The PDK used here is ASAP7 with modified .lib files: the timing, capacitance and power values were changed, while the .lef, .gds and wire RC files are unchanged. All results below are for the modified .lib, and differ from what the original PDK gives.

$ cat src/rtl/cordic_pkg.sv
// Shared constants for the Sobel gradient CORDIC chain:
// octant bit positions, z width and core latency.
package cordic_pkg;

  localparam int OCT_GXNEG = 2;
  localparam int OCT_GYNEG = 1;
  localparam int OCT_SWAP  = 0;

  localparam int ZW_DEF   = 20;
  localparam int T_IR_NUM = 16;

  // one register per micro-rotation plus the input register
  function automatic int core_lat(input int n);
    return n + 1;
  endfunction

  localparam int CORE_LAT_DEF = core_lat(T_IR_NUM);

endpackage

$ cat src/rtl/cordic_pre_fold_if.sv
// Gradient-in / folded-vector-out bundle of cordic_pre_fold.
// master drives din_*, slave (the fold stage) drives dout_* and oct_*.
interface cordic_pre_fold_if #(
  parameter int DW = 16,
  parameter int ZW = 20
);

  logic          din_vsync;
  logic          din_hsync;
  logic [DW-1:0] din_gx;
  logic [DW-1:0] din_gy;
  logic          dout_vsync;
  logic          dout_hsync;
  logic [DW-1:0] dout_x;
  logic [DW-1:0] dout_y;
  logic [ZW-1:0] dout_z;
  logic          oct_valid;
  logic [2:0]    oct_code;

  modport master (
    output din_vsync, din_hsync, din_gx, din_gy,
    input  dout_vsync, dout_hsync, dout_x, dout_y,
    input  dout_z, oct_valid, oct_code
  );

  modport slave (
    input  din_vsync, din_hsync, din_gx, din_gy,
    output dout_vsync, dout_hsync, dout_x, dout_y,
    output dout_z, oct_valid, oct_code
  );

endinterface

$ cat src/rtl/cordic_delay_line.sv
// W-bit x D-deep shift line with synchronous clear, no stall.
// Shared by the pre-fold and post-stage of the CORDIC chain.
module cordic_delay_line #(
  parameter int W = 4,
  parameter int D = 17
) (
  input  logic         clk,
  input  logic         clr,
  input  logic [W-1:0] d,
  output logic [W-1:0] q
);

  logic [W-1:0] sr [D];

  always_ff @(posedge clk) begin
    if (clr) begin
      for (int i = 0; i < D; i++) sr[i] <= '0;
    end else begin
      sr[0] <= d;
      for (int i = 1; i < D; i++) sr[i] <= sr[i-1];
    end
  end

  assign q = sr[D-1];

endmodule

$ cat src/rtl/cordic_pre_fold.sv
// Folds signed Gx/Gy into the 0..45 degree sector for cordic_core.
// CORDIC_PRE_SAT_EN: clamp oversize magnitudes instead of truncating.
module cordic_pre_fold
  import cordic_pkg::*;
#(
  parameter int DW       = 16,
  parameter int ZW       = ZW_DEF,
  parameter int CORE_LAT = CORE_LAT_DEF
) (
  input logic              clk,
  input logic              rst,
  cordic_pre_fold_if.slave bus
);

  localparam int MW = DW - 2;
  localparam logic [DW-1:0] MMAX = {2'b00, {MW{1'b1}}};

  // result keeps the top two bits at zero in both builds
  function automatic logic [DW-1:0] mag(input logic [DW-1:0] g);
    logic [DW-1:0] a;
    a = g[DW-1] ? (~g + 1'b1) : g;
`ifdef CORDIC_PRE_SAT_EN
    if (a > MMAX) a = MMAX;
`endif
    return a & MMAX;
  endfunction

  logic          hs1, vs1, gxn, gyn;
  logic [DW-1:0] ax, ay;
  logic          hs2, vs2;
  logic [DW-1:0] x, y;
  logic [2:0]    oct2;
  logic [2:0]    oct_n;
  logic          swap;
  logic [3:0]    head;

  always_ff @(posedge clk) begin
    if (rst) begin
      hs1 <= 1'b0;
      vs1 <= 1'b0;
      gxn <= 1'b0;
      gyn <= 1'b0;
      ax  <= '0;
      ay  <= '0;
    end else begin
      hs1 <= bus.din_hsync;
      vs1 <= bus.din_vsync;
      if (bus.din_hsync) begin
        gxn <= bus.din_gx[DW-1];
        gyn <= bus.din_gy[DW-1];
        ax  <= mag(bus.din_gx);
        ay  <= mag(bus.din_gy);
      end else begin
        gxn <= 1'b0;
        gyn <= 1'b0;
        ax  <= '0;
        ay  <= '0;
      end
    end
  end

  // ties keep gx on the x axis
  always_comb begin
    swap = ay > ax;
    oct_n = '0;
    oct_n[OCT_GXNEG] = gxn;
    oct_n[OCT_GYNEG] = gyn;
    oct_n[OCT_SWAP]  = swap;
  end

  always_ff @(posedge clk) begin
    if (rst) begin
      hs2  <= 1'b0;
      vs2  <= 1'b0;
      x    <= '0;
      y    <= '0;
      oct2 <= '0;
    end else begin
      hs2 <= hs1;
      vs2 <= vs1;
      if (hs1) begin
        x    <= swap ? ay : ax;
        y    <= swap ? ax : ay;
        oct2 <= oct_n;
      end else begin
        x    <= '0;
        y    <= '0;
        oct2 <= '0;
      end
    end
  end

  cordic_delay_line #(
    .W(4),
    .D(CORE_LAT)
  ) u_oct_dly (
    .clk(clk),
    .clr(rst),
    .d  ({hs2, oct2}),
    .q  (head)
  );

  assign bus.dout_vsync = vs2;
  assign bus.dout_hsync = hs2;
  assign bus.dout_x     = x;
  assign bus.dout_y     = y;
  assign bus.dout_z     = '0;
  assign bus.oct_valid  = head[3];
  assign bus.oct_code   = head[3] ? head[2:0] : 3'b000;

endmodule

$ cat src/flat_wrapper.sv
// flat-port wrapper written by rule: the top's interface ports become plain ports
module cordic_pre_fold_flat import cordic_pkg::*;
#(
  parameter int DW       = 16,
  parameter int ZW       = ZW_DEF,
  parameter int CORE_LAT = CORE_LAT_DEF
)
  (clk, rst, bus_din_vsync, bus_din_hsync, bus_din_gx, bus_din_gy, bus_dout_vsync, bus_dout_hsync, bus_dout_x, bus_dout_y, bus_dout_z, bus_oct_valid, bus_oct_code);
  cordic_pre_fold_if #(.DW(DW), .ZW(ZW)) bus_i ();
  input logic clk;
  input logic rst;
  input wire logic [$bits(bus_i.din_vsync)-1:0] bus_din_vsync;
  input wire logic [$bits(bus_i.din_hsync)-1:0] bus_din_hsync;
  input wire logic [$bits(bus_i.din_gx)-1:0] bus_din_gx;
  input wire logic [$bits(bus_i.din_gy)-1:0] bus_din_gy;
  output wire logic [$bits(bus_i.dout_vsync)-1:0] bus_dout_vsync;
  output wire logic [$bits(bus_i.dout_hsync)-1:0] bus_dout_hsync;
  output wire logic [$bits(bus_i.dout_x)-1:0] bus_dout_x;
  output wire logic [$bits(bus_i.dout_y)-1:0] bus_dout_y;
  output wire logic [$bits(bus_i.dout_z)-1:0] bus_dout_z;
  output wire logic [$bits(bus_i.oct_valid)-1:0] bus_oct_valid;
  output wire logic [$bits(bus_i.oct_code)-1:0] bus_oct_code;
  assign bus_i.din_vsync = bus_din_vsync;
  assign bus_i.din_hsync = bus_din_hsync;
  assign bus_i.din_gx = bus_din_gx;
  assign bus_i.din_gy = bus_din_gy;
  assign bus_dout_vsync = bus_i.dout_vsync;
  assign bus_dout_hsync = bus_i.dout_hsync;
  assign bus_dout_x = bus_i.dout_x;
  assign bus_dout_y = bus_i.dout_y;
  assign bus_dout_z = bus_i.dout_z;
  assign bus_oct_valid = bus_i.oct_valid;
  assign bus_oct_code = bus_i.oct_code;
  cordic_pre_fold #(.DW(DW), .ZW(ZW), .CORE_LAT(CORE_LAT)) u_core (.clk(clk), .rst(rst), .bus(bus_i));
endmodule
$ cat config.mk
export PLATFORM = asap7
export DESIGN_NAME = cordic_pre_fold_flat
export DESIGN_NICKNAME = d
export VERILOG_FILES = /design/src/rtl/cordic_pkg.sv /design/src/rtl/cordic_pre_fold_if.sv /design/src/rtl/cordic_delay_line.sv /design/src/rtl/cordic_pre_fold.sv /design/src/flat_wrapper.sv
export SDC_FILE = /design/constraint.sdc
export NUM_CORES = 1
export LEC_CHECK = 0
export BC_NLDM_LIB_FILES = /design/modified/asap7sc7p5t_AO_RVT_FF_nldm_211120.lib /design/modified/asap7sc7p5t_INVBUF_RVT_FF_nldm_220122.lib /design/modified/asap7sc7p5t_OA_RVT_FF_nldm_211120.lib /design/modified/asap7sc7p5t_SIMPLE_RVT_FF_nldm_211120.lib /design/modified/asap7sc7p5t_SEQ_RVT_FF_nldm_220123.lib
export BUFFER_PORTS_ARGS = -buffer_cell BUFx2_ASAP7_75t_R
export CAP_MARGIN = 10
export CORE_MARGIN = 1
export CORE_UTILIZATION = 63
export CORNER = BC
export CTS_BUF_LIST = BUFx4_ASAP7_75t_R
export DETAILED_ROUTE_END_ITERATION = 8
export PLACE_DENSITY = 0.89
export SLEW_MARGIN = 30
export SYNTH_ARGS = -nofsm -noshare
export SYNTH_HDL_FRONTEND = slang
export SYNTH_SLANG_ARGS = --single-unit
$ cat constraint.sdc
# times in ps, capacitances in fF
create_clock -name clk -period 470 [get_ports clk]
set_input_delay 70.5 -clock clk [delete_from_list [all_inputs] [get_ports clk]]
set_output_delay 70.5 -clock clk [all_outputs]
set_load 1 [all_outputs]
$ cat asap7_excerpts/config.mk
# From asap7/config.mk (excerpt)
# A value set with ?= is a default, which the design's own settings replace.
export DONT_USE_CELLS          = *x1p*_ASAP7* *xp*_ASAP7*
export DONT_USE_CELLS          += SDF* ICG*
export MIN_ROUTING_LAYER       ?= M2
export MIN_CLK_ROUTING_LAYER   ?= M4
export MAX_ROUTING_LAYER       ?= M7
$ cat asap7_excerpts/tech.lef
# From asap7/lef/asap7_tech_1x_201209.lef (excerpt)
LAYER M2
  TYPE ROUTING ;
  DIRECTION HORIZONTAL ;
  WIDTH 0.018 ;
  PITCH 0.045 0.036 ;
END M2
LAYER M3
  TYPE ROUTING ;
  DIRECTION VERTICAL ;
  PITCH 0.036 ;
  WIDTH 0.018 ;
END M3
LAYER M4
  TYPE ROUTING ;
  DIRECTION HORIZONTAL ;
  PITCH 0.048 ;
  WIDTH 0.024 ;
END M4
LAYER M5
  TYPE ROUTING ;
  DIRECTION VERTICAL ;
  PITCH 0.048 ;
  WIDTH 0.024 ;
END M5
LAYER M6
  TYPE ROUTING ;
  DIRECTION HORIZONTAL ;
  PITCH 0.064 ;
  WIDTH 0.032 ;
END M6
LAYER M7
  TYPE ROUTING ;
  DIRECTION VERTICAL ;
  PITCH 0.064 ;
  WIDTH 0.032 ;
  TYPE ROUTING ;
  DIRECTION VERTICAL ;
END M7
# From asap7/lef/asap7sc7p5t_28_R_1x_220121a.lef (excerpt)
SITE asap7sc7p5t
  CLASS CORE ;
  SIZE 0.054 BY 0.270 ;
END asap7sc7p5t
$ cat asap7_excerpts/setRC.tcl
# From asap7/setRC.tcl (excerpt)
# Resistance in kohm and capacitance in fF, per um of wire. Final timing uses extracted values instead.
set_layer_rc -layer M2 -resistance 4.62311E-02 -capacitance 1.84542E-01
set_layer_rc -layer M3 -resistance 3.63251E-02 -capacitance 1.53955E-01
set_layer_rc -layer M4 -resistance 2.03083E-02 -capacitance 1.89434E-01
set_layer_rc -layer M5 -resistance 1.93005E-02 -capacitance 1.71593E-01
set_layer_rc -layer M6 -resistance 1.18619E-02 -capacitance 1.76146E-01
set_layer_rc -layer M7 -resistance 1.25311E-02 -capacitance 1.47030E-01
set_wire_rc -signal -resistance 3.23151E-02 -capacitance 1.73323E-01
set_wire_rc -clock -resistance 5.13971E-02 -capacitance 1.44549E-01
$ cat asap7_excerpts/modified/cells.lib
/* modified .lib (not the original values) */
/* An excerpt, not the whole library; the values are the modified ones that the flow read. It holds,
   for a selection of cell families, the type with the most total area after synthesis. It also
   covers part of the worst setup path after synthesis. Some of that path's arcs have their delay
   table, with only the index points near the path's slews and loads. Of an arc's conditions, only
   those that set its delay on the path are kept. Further tables are examples, with their first few
   index points only. Units and nominal conditions, the same in each file, are given once.
   Everything else is left out. */
/* /design/modified/asap7sc7p5t_AO_RVT_FF_nldm_211120.lib (modified) */
library (asap7sc7p5t_AO_RVT_FF_nldm_211120) {
  delay_model : table_lookup;
  capacitive_load_unit (1,ff);
  leakage_power_unit : "1pW";
  time_unit : "1ps";
  voltage_unit : "1V";
  nom_voltage : 0.77;
  lu_table_template (delay_template_7x7_x1) {
    variable_1 : input_net_transition;
    variable_2 : total_output_net_capacitance;
  }
  cell (AO22x1_ASAP7_75t_R) {
    area : 0.13122;
    leakage_power () {
      value : 35.22;
    }
    pin (Y) {
      direction : output;
      function : "(A1 * A2) + (B1 * B2)";
      timing () {
        related_pin : "A1";
        timing_sense : positive_unate;
        timing_type : combinational;
        cell_rise (delay_template_7x7_x1) {
          index_1 ("5, 10, 20");
          index_2 ("0.72, 1.44, 2.88");
          values ( \
            "13.8939, 16.1156, 19.9493", \
            "14.7548, 16.9736, 20.8072", \
            "16.3814, 18.6107, 22.4499" \
          );
        }
      }
    }
    pin (A1) {
      direction : input;
      capacitance : 0.54796;
      rise_capacitance : 0.54796;
      fall_capacitance : 0.547651;
    }
    pin (A2) {
      direction : input;
      capacitance : 0.595443;
      rise_capacitance : 0.588133;
      fall_capacitance : 0.595443;
    }
    pin (B1) {
      direction : input;
      capacitance : 0.580122;
      rise_capacitance : 0.580122;
      fall_capacitance : 0.573268;
    }
    pin (B2) {
      direction : input;
      capacitance : 0.61529;
      rise_capacitance : 0.61529;
      fall_capacitance : 0.614529;
    }
  }
}
/* /design/modified/asap7sc7p5t_INVBUF_RVT_FF_nldm_220122.lib (modified) */
library (asap7sc7p5t_INVBUF_RVT_FF_nldm_211120) {
  lu_table_template (delay_template_7x7_x1) {
    variable_1 : input_net_transition;
    variable_2 : total_output_net_capacitance;
  }
  cell (BUFx2_ASAP7_75t_R) {
    area : 0.0729;
    leakage_power () {
      value : 38.2706;
    }
    pin (Y) {
      direction : output;
      function : "A";
      timing () {
        related_pin : "A";
        timing_sense : positive_unate;
        timing_type : combinational;
        cell_rise (delay_template_7x7_x1) {
          index_1 ("5, 10");
          index_2 ("1.44, 2.88, 5.76");
          values ( \
            "9.62475, 11.3593, 14.4352", \
            "10.7812, 12.5114, 15.5891" \
          );
        }
      }
    }
    pin (A) {
      direction : input;
      capacitance : 0.732843;
      rise_capacitance : 0.732843;
      fall_capacitance : 0.732417;
    }
  }
  cell (INVx1_ASAP7_75t_R) {
    area : 0.04374;
    leakage_power () {
      value : 20.8744;
    }
    pin (Y) {
      direction : output;
      function : "!A";
      timing () {
        related_pin : "A";
        timing_sense : negative_unate;
        timing_type : combinational;
        cell_rise (delay_template_7x7_x1) {
          index_1 ("5, 10, 20");
          index_2 ("0.72, 1.44");
          values ( \
            "4.11845, 5.68443", \
            "5.29046, 7.01793", \
            "6.94907, 9.24368" \
          );
        }
      }
    }
    pin (A) {
      direction : input;
      capacitance : 0.970877;
      rise_capacitance : 0.970823;
      fall_capacitance : 0.970877;
    }
  }
}
/* /design/modified/asap7sc7p5t_OA_RVT_FF_nldm_211120.lib (modified) */
library (asap7sc7p5t_OA_RVT_FF_nldm_211120) {
  lu_table_template (delay_template_7x7_x1) {
    variable_1 : input_net_transition;
    variable_2 : total_output_net_capacitance;
  }
  cell (OAI22x1_ASAP7_75t_R) {
    area : 0.1458;
    leakage_power () {
      value : 56.4367;
    }
    pin (Y) {
      direction : output;
      function : "(!A1 * !A2) + (!B1 * !B2)";
      timing () {
        related_pin : "A1";
        timing_sense : negative_unate;
        timing_type : combinational;
        cell_rise (delay_template_7x7_x1) {
          index_1 ("5, 10, 20");
          index_2 ("0.72, 1.44, 2.88");
          values ( \
            "5.33858, 6.76507, 9.51581", \
            "6.12696, 7.54927, 10.3337", \
            "7.28093, 8.9622, 11.9696" \
          );
        }
      }
    }
    pin (A1) {
      direction : input;
      capacitance : 1.35333;
      rise_capacitance : 1.33486;
      fall_capacitance : 1.35333;
    }
    pin (A2) {
      direction : input;
      capacitance : 1.50876;
      rise_capacitance : 1.50876;
      fall_capacitance : 1.50768;
    }
    pin (B1) {
      direction : input;
      capacitance : 1.24796;
      rise_capacitance : 1.2464;
      fall_capacitance : 1.24796;
    }
    pin (B2) {
      direction : input;
      capacitance : 1.41166;
      rise_capacitance : 1.41166;
      fall_capacitance : 1.39308;
    }
  }
}
/* /design/modified/asap7sc7p5t_SIMPLE_RVT_FF_nldm_211120.lib (modified) */
library (asap7sc7p5t_SIMPLE_RVT_FF_nldm_250407) {
  lu_table_template (delay_template_7x7) {
    variable_1 : input_net_transition;
    variable_2 : total_output_net_capacitance;
  }
  power_lut_template (power_template_7x7) {
    variable_1 : input_transition_time;
    variable_2 : total_output_net_capacitance;
  }
  cell (AND2x2_ASAP7_75t_R) {
    area : 0.08748;
    cell_leakage_power : 66.7143;
    leakage_power () {
      value : 66.7143;
    }
    pin (Y) {
      direction : output;
      function : "(A * B)";
    }
    pin (A) {
      direction : input;
      capacitance : 0.559872;
      rise_capacitance : 0.559872;
      fall_capacitance : 0.548694;
    }
    pin (B) {
      direction : input;
      capacitance : 0.571241;
      rise_capacitance : 0.570378;
      fall_capacitance : 0.571241;
    }
  }
  cell (AND2x4_ASAP7_75t_R) {
    area : 0.1458;
    pin (Y) {
      direction : output;
      function : "(A * B)";
      timing () {
        related_pin : "B";
        timing_sense : positive_unate;
        timing_type : combinational;
        cell_rise (delay_template_7x7) {
          index_1 ("10, 20, 40");
          index_2 ("2.88, 5.76");
          values ( \
            "18.2974, 21.2381", \
            "21.3397, 24.2977", \
            "25.294, 28.2933" \
          );
        }
      }
    }
    pin (A) {
      direction : input;
      capacitance : 1.11701;
      rise_capacitance : 1.11701;
      fall_capacitance : 1.09462;
    }
    pin (B) {
      direction : input;
      capacitance : 1.07643;
      rise_capacitance : 1.07452;
      fall_capacitance : 1.07643;
    }
  }
  cell (MAJx2_ASAP7_75t_R) {
    area : 0.13122;
    cell_leakage_power : 74.1345;
    leakage_power () {
      value : 74.1345;
    }
    pin (Y) {
      direction : output;
      function : "(A * B) + (A * C) + (B * C)";
      timing () {
        related_pin : "A";
        timing_sense : positive_unate;
        timing_type : combinational;
        cell_rise (delay_template_7x7) {
          index_1 ("5, 10");
          index_2 ("1.44, 2.88");
          values ( \
            "16.076, 18.5631", \
            "17.4732, 19.9565" \
          );
        }
      }
    }
    pin (A) {
      direction : input;
      capacitance : 0.759102;
      rise_capacitance : 0.759102;
      fall_capacitance : 0.75875;
    }
    pin (B) {
      direction : input;
      capacitance : 1.4383;
      rise_capacitance : 1.4256;
      fall_capacitance : 1.4383;
    }
    pin (C) {
      direction : input;
      capacitance : 1.23862;
      rise_capacitance : 1.23569;
      fall_capacitance : 1.23862;
    }
  }
  cell (NAND2x1_ASAP7_75t_R) {
    area : 0.08748;
    cell_leakage_power : 47.4648;
    leakage_power () {
      value : 47.4648;
    }
    pin (Y) {
      direction : output;
      function : "(!A) + (!B)";
      timing () {
        related_pin : "B";
        timing_sense : negative_unate;
        timing_type : combinational;
        cell_rise (delay_template_7x7) {
          index_1 ("10, 20");
          index_2 ("1.44, 2.88");
          values ( \
            "8.62726, 12.0845", \
            "11.1708, 15.0204" \
          );
        }
      }
    }
    pin (A) {
      direction : input;
      capacitance : 1.35951;
      rise_capacitance : 1.35951;
      fall_capacitance : 1.31709;
    }
    pin (B) {
      direction : input;
      capacitance : 1.36149;
      rise_capacitance : 1.35946;
      fall_capacitance : 1.36149;
    }
  }
  cell (NOR2x1_ASAP7_75t_R) {
    area : 0.08748;
    cell_leakage_power : 20.1841;
    leakage_power () {
      value : 20.1841;
    }
    pin (Y) {
      direction : output;
      function : "(!A * !B)";
      timing () {
        related_pin : "A";
        timing_sense : negative_unate;
        timing_type : combinational;
        cell_rise (delay_template_7x7) {
          index_1 ("5, 10");
          index_2 ("0.72, 1.44");
          values ( \
            "5.14832, 6.5817", \
            "6.07307, 7.5522" \
          );
        }
      }
      internal_power () {
        related_pin : "B";
        rise_power (power_template_7x7) {
          index_1 ("5, 10");
          index_2 ("0.72, 1.44, 2.88");
          values ( \
            "0.425427, 0.435259, 0.443166", \
            "0.414496, 0.42265, 0.433394" \
          );
        }
      }
    }
    pin (A) {
      direction : input;
      capacitance : 1.03497;
      rise_capacitance : 1.00011;
      fall_capacitance : 1.03497;
    }
    pin (B) {
      direction : input;
      capacitance : 1.04898;
      rise_capacitance : 1.04898;
      fall_capacitance : 1.04712;
    }
  }
  cell (OR3x1_ASAP7_75t_R) {
    area : 0.08748;
    cell_leakage_power : 41.4998;
    leakage_power () {
      value : 41.4998;
    }
    pin (Y) {
      direction : output;
      function : "(A) + (B) + (C)";
    }
    pin (A) {
      direction : input;
      capacitance : 0.777897;
      rise_capacitance : 0.777897;
      fall_capacitance : 0.776436;
    }
    pin (B) {
      direction : input;
      capacitance : 0.729693;
      rise_capacitance : 0.715737;
      fall_capacitance : 0.729693;
    }
    pin (C) {
      direction : input;
      capacitance : 0.769059;
      rise_capacitance : 0.753464;
      fall_capacitance : 0.769059;
    }
  }
  cell (OR4x2_ASAP7_75t_R) {
    area : 0.11664;
    pin (Y) {
      direction : output;
      function : "(A) + (B) + (C) + (D)";
      timing () {
        related_pin : "D";
        timing_sense : positive_unate;
        timing_type : combinational;
        cell_fall (delay_template_7x7) {
          index_1 ("10, 20, 40, 80");
          index_2 ("1.44, 2.88, 5.76");
          values ( \
            "43.1073, 47.4666, 54.4361", \
            "45.0577, 49.415, 56.3893", \
            "48.5616, 52.917, 59.8981", \
            "53.6628, 58.1582, 65.355" \
          );
        }
      }
    }
    pin (A) {
      direction : input;
      capacitance : 0.781774;
      rise_capacitance : 0.781774;
      fall_capacitance : 0.780408;
    }
    pin (B) {
      direction : input;
      capacitance : 0.730624;
      rise_capacitance : 0.716705;
      fall_capacitance : 0.730624;
    }
    pin (C) {
      direction : input;
      capacitance : 0.727903;
      rise_capacitance : 0.71339;
      fall_capacitance : 0.727903;
    }
    pin (D) {
      direction : input;
      capacitance : 0.749361;
      rise_capacitance : 0.733055;
      fall_capacitance : 0.749361;
    }
  }
  cell (OR5x2_ASAP7_75t_R) {
    area : 0.13122;
    pin (Y) {
      direction : output;
      function : "(A) + (B) + (C) + (D) + (E)";
      timing () {
        related_pin : "E";
        timing_sense : positive_unate;
        timing_type : combinational;
        cell_fall (delay_template_7x7) {
          index_1 ("5, 10");
          index_2 ("1.44, 2.88, 5.76");
          values ( \
            "51.5472, 56.3126, 63.9255", \
            "52.7066, 57.4718, 65.0788" \
          );
        }
      }
    }
    pin (A) {
      direction : input;
      capacitance : 0.675043;
      rise_capacitance : 0.675043;
      fall_capacitance : 0.673257;
    }
    pin (B) {
      direction : input;
      capacitance : 0.621826;
      rise_capacitance : 0.608299;
      fall_capacitance : 0.621826;
    }
    pin (C) {
      direction : input;
      capacitance : 0.619459;
      rise_capacitance : 0.60511;
      fall_capacitance : 0.619459;
    }
    pin (D) {
      direction : input;
      capacitance : 0.619312;
      rise_capacitance : 0.604071;
      fall_capacitance : 0.619312;
    }
    pin (E) {
      direction : input;
      capacitance : 0.66926;
      rise_capacitance : 0.653143;
      fall_capacitance : 0.66926;
    }
  }
  cell (TIELOx1_ASAP7_75t_R) {
    area : 0.04374;
    cell_leakage_power : 0.741239;
    leakage_power () {
      value : 0.741239;
    }
    pin (L) {
      direction : output;
      function : "0";
    }
  }
  cell (XNOR2x1_ASAP7_75t_R) {
    area : 0.17496;
    pin (Y) {
      direction : output;
      function : "(A * B) + (!A * !B)";
      timing () {
        related_pin : "B";
        timing_sense : positive_unate;
        timing_type : combinational;
        when : "A";
        cell_rise (delay_template_7x7) {
          index_1 ("10, 20, 40");
          index_2 ("0.72, 1.44, 2.88");
          values ( \
            "12.6554, 13.852, 15.8927", \
            "14.0847, 15.2939, 17.3507", \
            "16.2014, 17.4337, 19.5336" \
          );
        }
      }
    }
    pin (A) {
      direction : input;
      capacitance : 1.59716;
      rise_capacitance : 1.55475;
      fall_capacitance : 1.59716;
    }
    pin (B) {
      direction : input;
      capacitance : 1.61428;
      rise_capacitance : 1.6007;
      fall_capacitance : 1.61428;
    }
  }
  cell (XNOR2x2_ASAP7_75t_R) {
    area : 0.16038;
    cell_leakage_power : 86.4444;
    leakage_power () {
      value : 86.4444;
    }
    pin (Y) {
      direction : output;
      function : "(A * B) + (!A * !B)";
      internal_power () {
        related_pin : "B";
        rise_power (power_template_7x7) {
          index_1 ("5, 10, 20");
          index_2 ("1.44, 2.88");
          values ( \
            "1.0122, 1.02817", \
            "1.00253, 1.01754", \
            "0.996664, 1.01198" \
          );
        }
      }
    }
    pin (A) {
      direction : input;
      capacitance : 1.02813;
      rise_capacitance : 1.02204;
      fall_capacitance : 1.02813;
    }
    pin (B) {
      direction : input;
      capacitance : 0.963623;
      rise_capacitance : 0.963623;
      fall_capacitance : 0.872306;
    }
  }
}
/* /design/modified/asap7sc7p5t_SEQ_RVT_FF_nldm_220123.lib (modified) */
library (asap7sc7p5t_SEQ_RVT_FF_nldm_220123) {
  lu_table_template (delay_template_7x7) {
    variable_1 : input_net_transition;
    variable_2 : total_output_net_capacitance;
  }
  power_lut_template (passive_power_template_7x1) {
    variable_1 : input_transition_time;
  }
  cell (DFFHQNx1_ASAP7_75t_R) {
    area : 0.2916;
    leakage_power () {
      value : 102.475;
    }
    pin (QN) {
      direction : output;
      function : "IQN";
      timing () {
        related_pin : "CLK";
        timing_sense : non_unate;
        timing_type : rising_edge;
        cell_rise (delay_template_7x7) {
          index_1 ("5, 10");
          index_2 ("0.72, 1.44, 2.88");
          values ( \
            "28.3541, 31.1524, 35.7276", \
            "29.6754, 32.4402, 37.0206" \
          );
        }
      }
    }
    pin (CLK) {
      direction : input;
      capacitance : 0.709934;
      rise_capacitance : 0.703731;
      fall_capacitance : 0.709934;
      internal_power () {
        when : "(!D * !QN)";
        fall_power (passive_power_template_7x1) {
          index_1 ("5, 10, 20");
          values ( \
            "0.635046, 0.62992, 0.625358" \
          );
        }
      }
    }
    pin (D) {
      direction : input;
      capacitance : 0.845036;
      rise_capacitance : 0.845036;
      fall_capacitance : 0.842188;
    }
    ff (IQN,IQNN) {
      clocked_on : "CLK";
      next_state : "!D";
    }
  }
}
# results with the modified .lib
# Yosys cells after proc, flatten, opt, wreduce, memory -nomap -nowiden
# Memories as Yosys holds them, arrays and structs flattened.
# Index checks and enable logic that the tools add are counted.
[classes]
n_mux = 25
n_reduce_logical = 2
bitwise = 21
addsub = 2
order_cmp = 1
[ops]
columns = ["cell", "count"]
rows = [
  ["$mux W4", 17],
  ["$mux W16", 2],
  ["$add A14 B1 Y14 const B", 2],
  ["$mux W14", 2],
  ["$not A14 Y14", 2],
  ["$or A1 B1 Y1", 17],
  ["$gt A16 B16 Y1", 1],
  ["$reduce_or A2 Y1", 2],
  ["$mux W1", 3],
  ["$mux W3", 1],
  ["$not A1 Y1", 2],
]
[word_totals]
mem_bits_rw = 68
in_bits = 36
regBits = 73
memories = 1
out_inout_bits = 58
[memory_table]
columns = ["memory", "words", "width", "read_ports", "rd_ports_with_merged_regs", "wr", "line_no", "text"]
rows = [
  ["u_core.u_oct_dly.sr", 17, 4, 17, 0, 17, "cordic_delay_line.sv:13", "logic [W-1:0] sr [D];"],
]

# Depth between registers and ports, before layout
[depth]
word_depth = 3
ltp_mapped = 9

# By module
# Synthesis repeated with hierarchy kept, for this count alone.
[hier_totals]
cells_unflattened = 502
hier_area_um2 = 79.315
[modules_own_cells]
columns = ["mod", "seq_area_each_um2", "cells_each", "area_per_inst_um2", "instances"]
rows = [
  ["cordic_pre_fold", 18.954, 350, 47.691, 1],
  ["cordic_delay_line", 19.829, 152, 31.624, 1],
]

# Worst setup path before layout
# OpenSTA, ideal clock, no wires.
[synth_path]
kind = "input to register"
from = "input bus_din_gy[4]"
to = "register u_core.ay[13]"
n_path_buf = 0
setup_ps = 12.6
path_slack_ps = 153.6
t_arrival_ps = 303.7
stages = 7
required_time_ps = 457.4
cell_sequence = "OR5x2 OR4x2 OR4x2 OR3x1 NAND2x1 XNOR2x1 AND2x4"
[synth_via]
elab_chain_len = 3
[synth_lines]
columns = ["element", "line_no", "text"]
rows = [
  ["start: declaration", "flat_wrapper.sv:15", "input wire logic [$bits(bus_i.din_gy)-1:0] bus_din_gy;"],
  ["$not A14 Y14", "cordic_pre_fold.sv:21", "a = g[DW-1] ? (~g + 1'b1) : g;"],
  ["$add A14 B1 Y14", "cordic_pre_fold.sv:21", ""],
  ["$mux W14", "cordic_pre_fold.sv:21", ""],
  ["end signal: assignment", "cordic_pre_fold.sv:52", "ay <= mag(bus.din_gy);"],
  ["end: declaration", "cordic_pre_fold.sv:29", "logic [DW-1:0] ax, ay;"],
]
# Every way passes these cells.
# A chain may end at the register's enable or synchronous reset.

# Worst setup path after layout
[layout_path]
from = "register u_core.ax[11]"
to = "register u_core.y[3] (netlist: u_core.bus.dout_y[3])"
[layout_via]
elab_chain_len = 2
[layout_lines]
columns = ["element", "line_no", "text"]
rows = [
  ["start: declaration", "cordic_pre_fold.sv:29", ""],
  ["start signal: assignment", "cordic_pre_fold.sv:51", "ax <= mag(bus.din_gx);"],
  ["$gt A16 B16 Y1", "cordic_pre_fold.sv:64", "swap = ay > ax;"],
  ["$mux W16", "cordic_pre_fold.sv:83", "y <= swap ? ax : ay;"],
  ["end signal: assignment", "cordic_pre_fold.sv:83", ""],
  ["end: declaration", "cordic_pre_fold.sv:31", "logic [DW-1:0] x, y;"],
]
# Every way passes these cells.

# Cells and area after synthesis, for the excerpt's cell types
[synth_cells_by_type]
columns = ["cell_type", "count", "area_um2"]
rows = [
  ["DFFHQNx1", 133, 38.783],
  ["NOR2x1", 76, 6.648],
  ["XNOR2x2", 31, 4.972],
  ["OAI22x1", 24, 3.499],
  ["BUFx2", 41, 2.989],
  ["AND2x2", 26, 2.274],
  ["INVx1", 51, 2.231],
  ["NAND2x1", 21, 1.837],
  ["OR3x1", 7, 0.612],
  ["AND2x4", 3, 0.437],
  ["AO22x1", 3, 0.394],
  ["OR4x2", 2, 0.233],
  ["XNOR2x1", 1, 0.175],
  ["MAJx2", 1, 0.131],
  ["OR5x2", 1, 0.131],
  ["TIELOx1", 1, 0.044],
  ["other types (14)", 51, 6.109],
  ["all cells", 473, 71.500],
]

# Worst setup path after synthesis, arc by arc
# OpenSTA, ideal clock, no wires.
[synth_launch]
kind = "input to register"
input_arrival_ps = 70.5
[synth_arcs]
columns = ["cell_type", "pins", "edges", "input_transition_ps", "fanout", "output_load_fF", "arc_delay_ps", "out_arrival_ps"]
rows = [
  ["OR5x2", "E -> Y", "fall -> fall", 0.0, 4, 3.61, 57.1, 127.6],
  ["OR4x2", "D -> Y", "fall -> fall", 26.6, 4, 3.61, 52.3, 179.9],
  ["OR4x2", "D -> Y", "fall -> fall", 23.8, 3, 2.86, 50.0, 229.9],
  ["OR3x1", "C -> Y", "fall -> fall", 21.2, 1, 1.36, 32.9, 262.9],
  ["NAND2x1", "B -> Y", "fall -> rise", 15.7, 1, 1.60, 10.5, 273.4],
  ["XNOR2x1", "B -> Y", "rise -> rise", 13.8, 1, 1.07, 13.8, 287.2],
  ["AND2x4", "B -> Y", "rise -> rise", 11.1, 1, 0.85, 16.5, 303.7],
]
[synth_capture]
t_arrival_ps = 303.7
required_time_ps = 457.4
path_slack_ps = 153.6

# results with the modified .lib
==> impl_metrics.ini <==
[worst_setup_path]
cp-end-kind = register
path_cells = XNOR2x2, AND4x1, AND3x1, OA221x2, OR4x1, AO21x1, OAI22x1
startpoint_type = register
arrival_ps = 338
crit_path_max_incr_delay_ps = 87
critPathSlowestCell = AO21x1
cp_data_required_time_ps = 499
crit_type = register to register
cp_max_fo = 24

[sta]
clock.fmax_ghz = 3.24
slew_headroom = 0.426
clock_skew_ps = 4.43
hold_viol_final = 0
tns_ps = 0
fin_crit_sh = 0.657
worstMarginPinSlew_ps = 184
setup_viol = 0
period_needed_ps = 309
grt_setup_unrepaired = false
maxSlewViolCount = 0

[status]
run_status = complete, no violations

[logic_synthesis]
yosysWarningCount = 2
synth.avg_cell_area_um2 = 0.151
synth_cells = 473
ys_types = 30
seq_area_frac_synth = 0.542
ys_ff_latch = 133
mappedNetlistArea_um2 = 71.5

[floorplanning]
die_x_um = 12.7
placementRows = 39
fp.dieH_um = 12.7
core-area_um2 = 111
start_util = 0.642
die_area_um2 = 160
io_pins = 94

[power_and_ir_drop]
leakagePower_nw = 28.1
ir_worst_vdd_uv = 4490
powerDensity_nw_per_um2 = 9210

[route]
detail-route-antenna-nets = 0
detail_route.iter0.violations = 66
drc = 0
vias = 3665
viasPerCell = 5.84
first_pass_iters = 4
finalWirelength_um = 904
wl_per_cell_um = 1.44

[global_routing]
grt_pass1_wl_um = 1560
grt_pass1_vias = 3647
grtUsageTotal = 0.0738
grt.overflow.total = 0
grt_max_degree = 59

[cts]
cts_sinks = 133
cts_resized = 0
root_buffer = BUFx4
cts_hold_buffers = 0
htreeDepth = 4
cts_buffers = 17
cts_tree = done
clock_latency_ps = 43
postCtsSetupBuffers = 0
path_clk_slew_ps = 16
clk_path_buf_depth = 2

[final_layout]
regArea_um2 = 38.8
fillCellCount = 508
area.growth.synth_to_final_pct = 10.8
diodes = 0
fin_cells = 628
multi_input_area_um2 = 27.3
nets = 578
final_layout_size_suffix_gt1_frac = 0.347

[placement]
io_buffers = 67
gp_congestion = 0.529
dp.cells = 601
hpwl_um = 704

[run]
cap_violations = 0

[min_path]
min_path_type = register to register
==> flip-flops by register name, summed over array words and instances (netlist names) <==
signal                 flops
u_core.u_oct_dly.sr       68
u_core.ax                 14
u_core.ay                 14
u_core.bus.dout_x         14
u_core.bus.dout_y         14
u_core.oct2                3
u_core.bus.dout_hsync      1
u_core.bus.dout_vsync      1
u_core.gxn                 1
u_core.gyn                 1
u_core.hs1                 1
u_core.vs1                 1
==> cells in the final DEF, fill, tap and decap left out, drive strengths merged <==
master and count:
AO22 3, AOI221 1, AO21 3, XNOR2 32, OR2 1, BUF 89
AOI21 1, OA211 7, MAJ 1, INV 58, OA21 13, XOR2 8
OR3 9, DFFHQN 133, NOR2 76, AND3 5, AND2 29, TIELO 24
OR5 2, OA221 2, AND4 3, NAND2 21, OR4 5, OAI22 24
==> final cells by class <==
| type | instances | area share |
|---|---|---|
| Timing Repair Buffer | 69 | 0.0639 |
| Multi-Input combinational cell | 246 | 0.345 |
| Tap cell | 78 | 0.0287 |
| Clock buffer | 20 | 0.0258 |
| Sequential cell | 133 | 0.490 |
| Tie cell | 24 | 0.0132 |
| Clock inverter | 7 | 0.00570 |
| Inverter | 51 | 0.0282 |
==> synthesized netlist by cell type, drive strengths merged <==
master / number / share of area
DFFHQN: 133 / 0.54
NOR2: 76 / 0.093
INV: 51 / 0.031
BUF: 42 / 0.043
XNOR2: 32 / 0.072
AND2: 29 / 0.038
OAI22: 24 / 0.049
NAND2: 21 / 0.026
OA21: 13 / 0.019
OR3: 9 / 0.012
XOR2: 8 / 0.018
OA211: 7 / 0.011
AND3: 5 / 0.0061
OR4: 5 / 0.0075
AND4: 3 / 0.0043
AO21: 3 / 0.0037
AO22: 3 / 0.0055
OA221: 2 / 0.0065
OR5: 2 / 0.0035
AOI21: 1 / 0.0016
AOI221: 1 / 0.0029
MAJ: 1 / 0.0018
OR2: 1 / 0.0012
TIELO: 1 / 0.00061
==> power by group <==
part | leakage (nW) | internal, mW | total, mW | switching, mW
clock | 0.847 | 0.0810 | 0.260 | 0.179
combinational | 12.4 | 0.0369 | 0.0779 | 0.0410
sequential | 14.9 | 0.381 | 0.392 | 0.0110
total | 28.1 | 0.499 | 0.730 | 0.231
==> critical path: cells and delay by family, from the launching register on <==
kind	cells	cell delay, ps
XOR/XNOR	1	26
AND/OR/NAND/NOR	3	92
flip-flops	1	49
AO/OA/AOI/OAI	3	123
==> per-stage QoR <==
step	setup WS, ps	power [mW]	util	hold WS, ps	instance area (µm²)
finish	161	0.730	0.711	23.8	79.2
global route	152	0.749	0.711	25.2	79.2
CTS	163	0.734	0.711	24.6	79.2
detailed placement	131	0.482	0.689	26.8	76.7
global placement	133	0.480	0.689	26.6	76.7
floorplan	154	0.471	-	26.4	72.5
==> routing by layer <==
metal  wire [µm]  global-route usage  vias to the layer above
M1             -                   -                     1574
M2           330               0.144                     1844
M3           449               0.149                      176
M4            76              0.0366                       68
M5            47              0.0337                        3
M6             0                   0                        0
M7             0                   0                        -
==> final timing paths <==
path,startpoint,to,slack [ps],cells past startpoint
min reg2reg,u_core.gxn$_SDFF_PP0_,u_core.oct2[2]$_SDFF_PP0_,24,1
min,u_core.gxn$_SDFF_PP0_,u_core.oct2[2]$_SDFF_PP0_,24,1
max reg2reg,u_core.ax[11]$_SDFF_PP0_,u_core.bus.dout_y[3]$_SDFF_PP0_,161,7
max,u_core.ax[11]$_SDFF_PP0_,u_core.bus.dout_y[3]$_SDFF_PP0_,161,7
==> cells by family after synthesis <==
group                      count (synthesis)  share of synthesized area
and+or+nand+nor                          151                      0.191
other                                      1                   0.000612
xor gates and xnor gates                  40                     0.0899
DFF                                      133                      0.542
buffers and inverters                     93                     0.0746
adders and majority gates                  1                    0.00184
AOI/OAI and AO/OA                         54                     0.0991
Power figures use the tool's default switching activity.
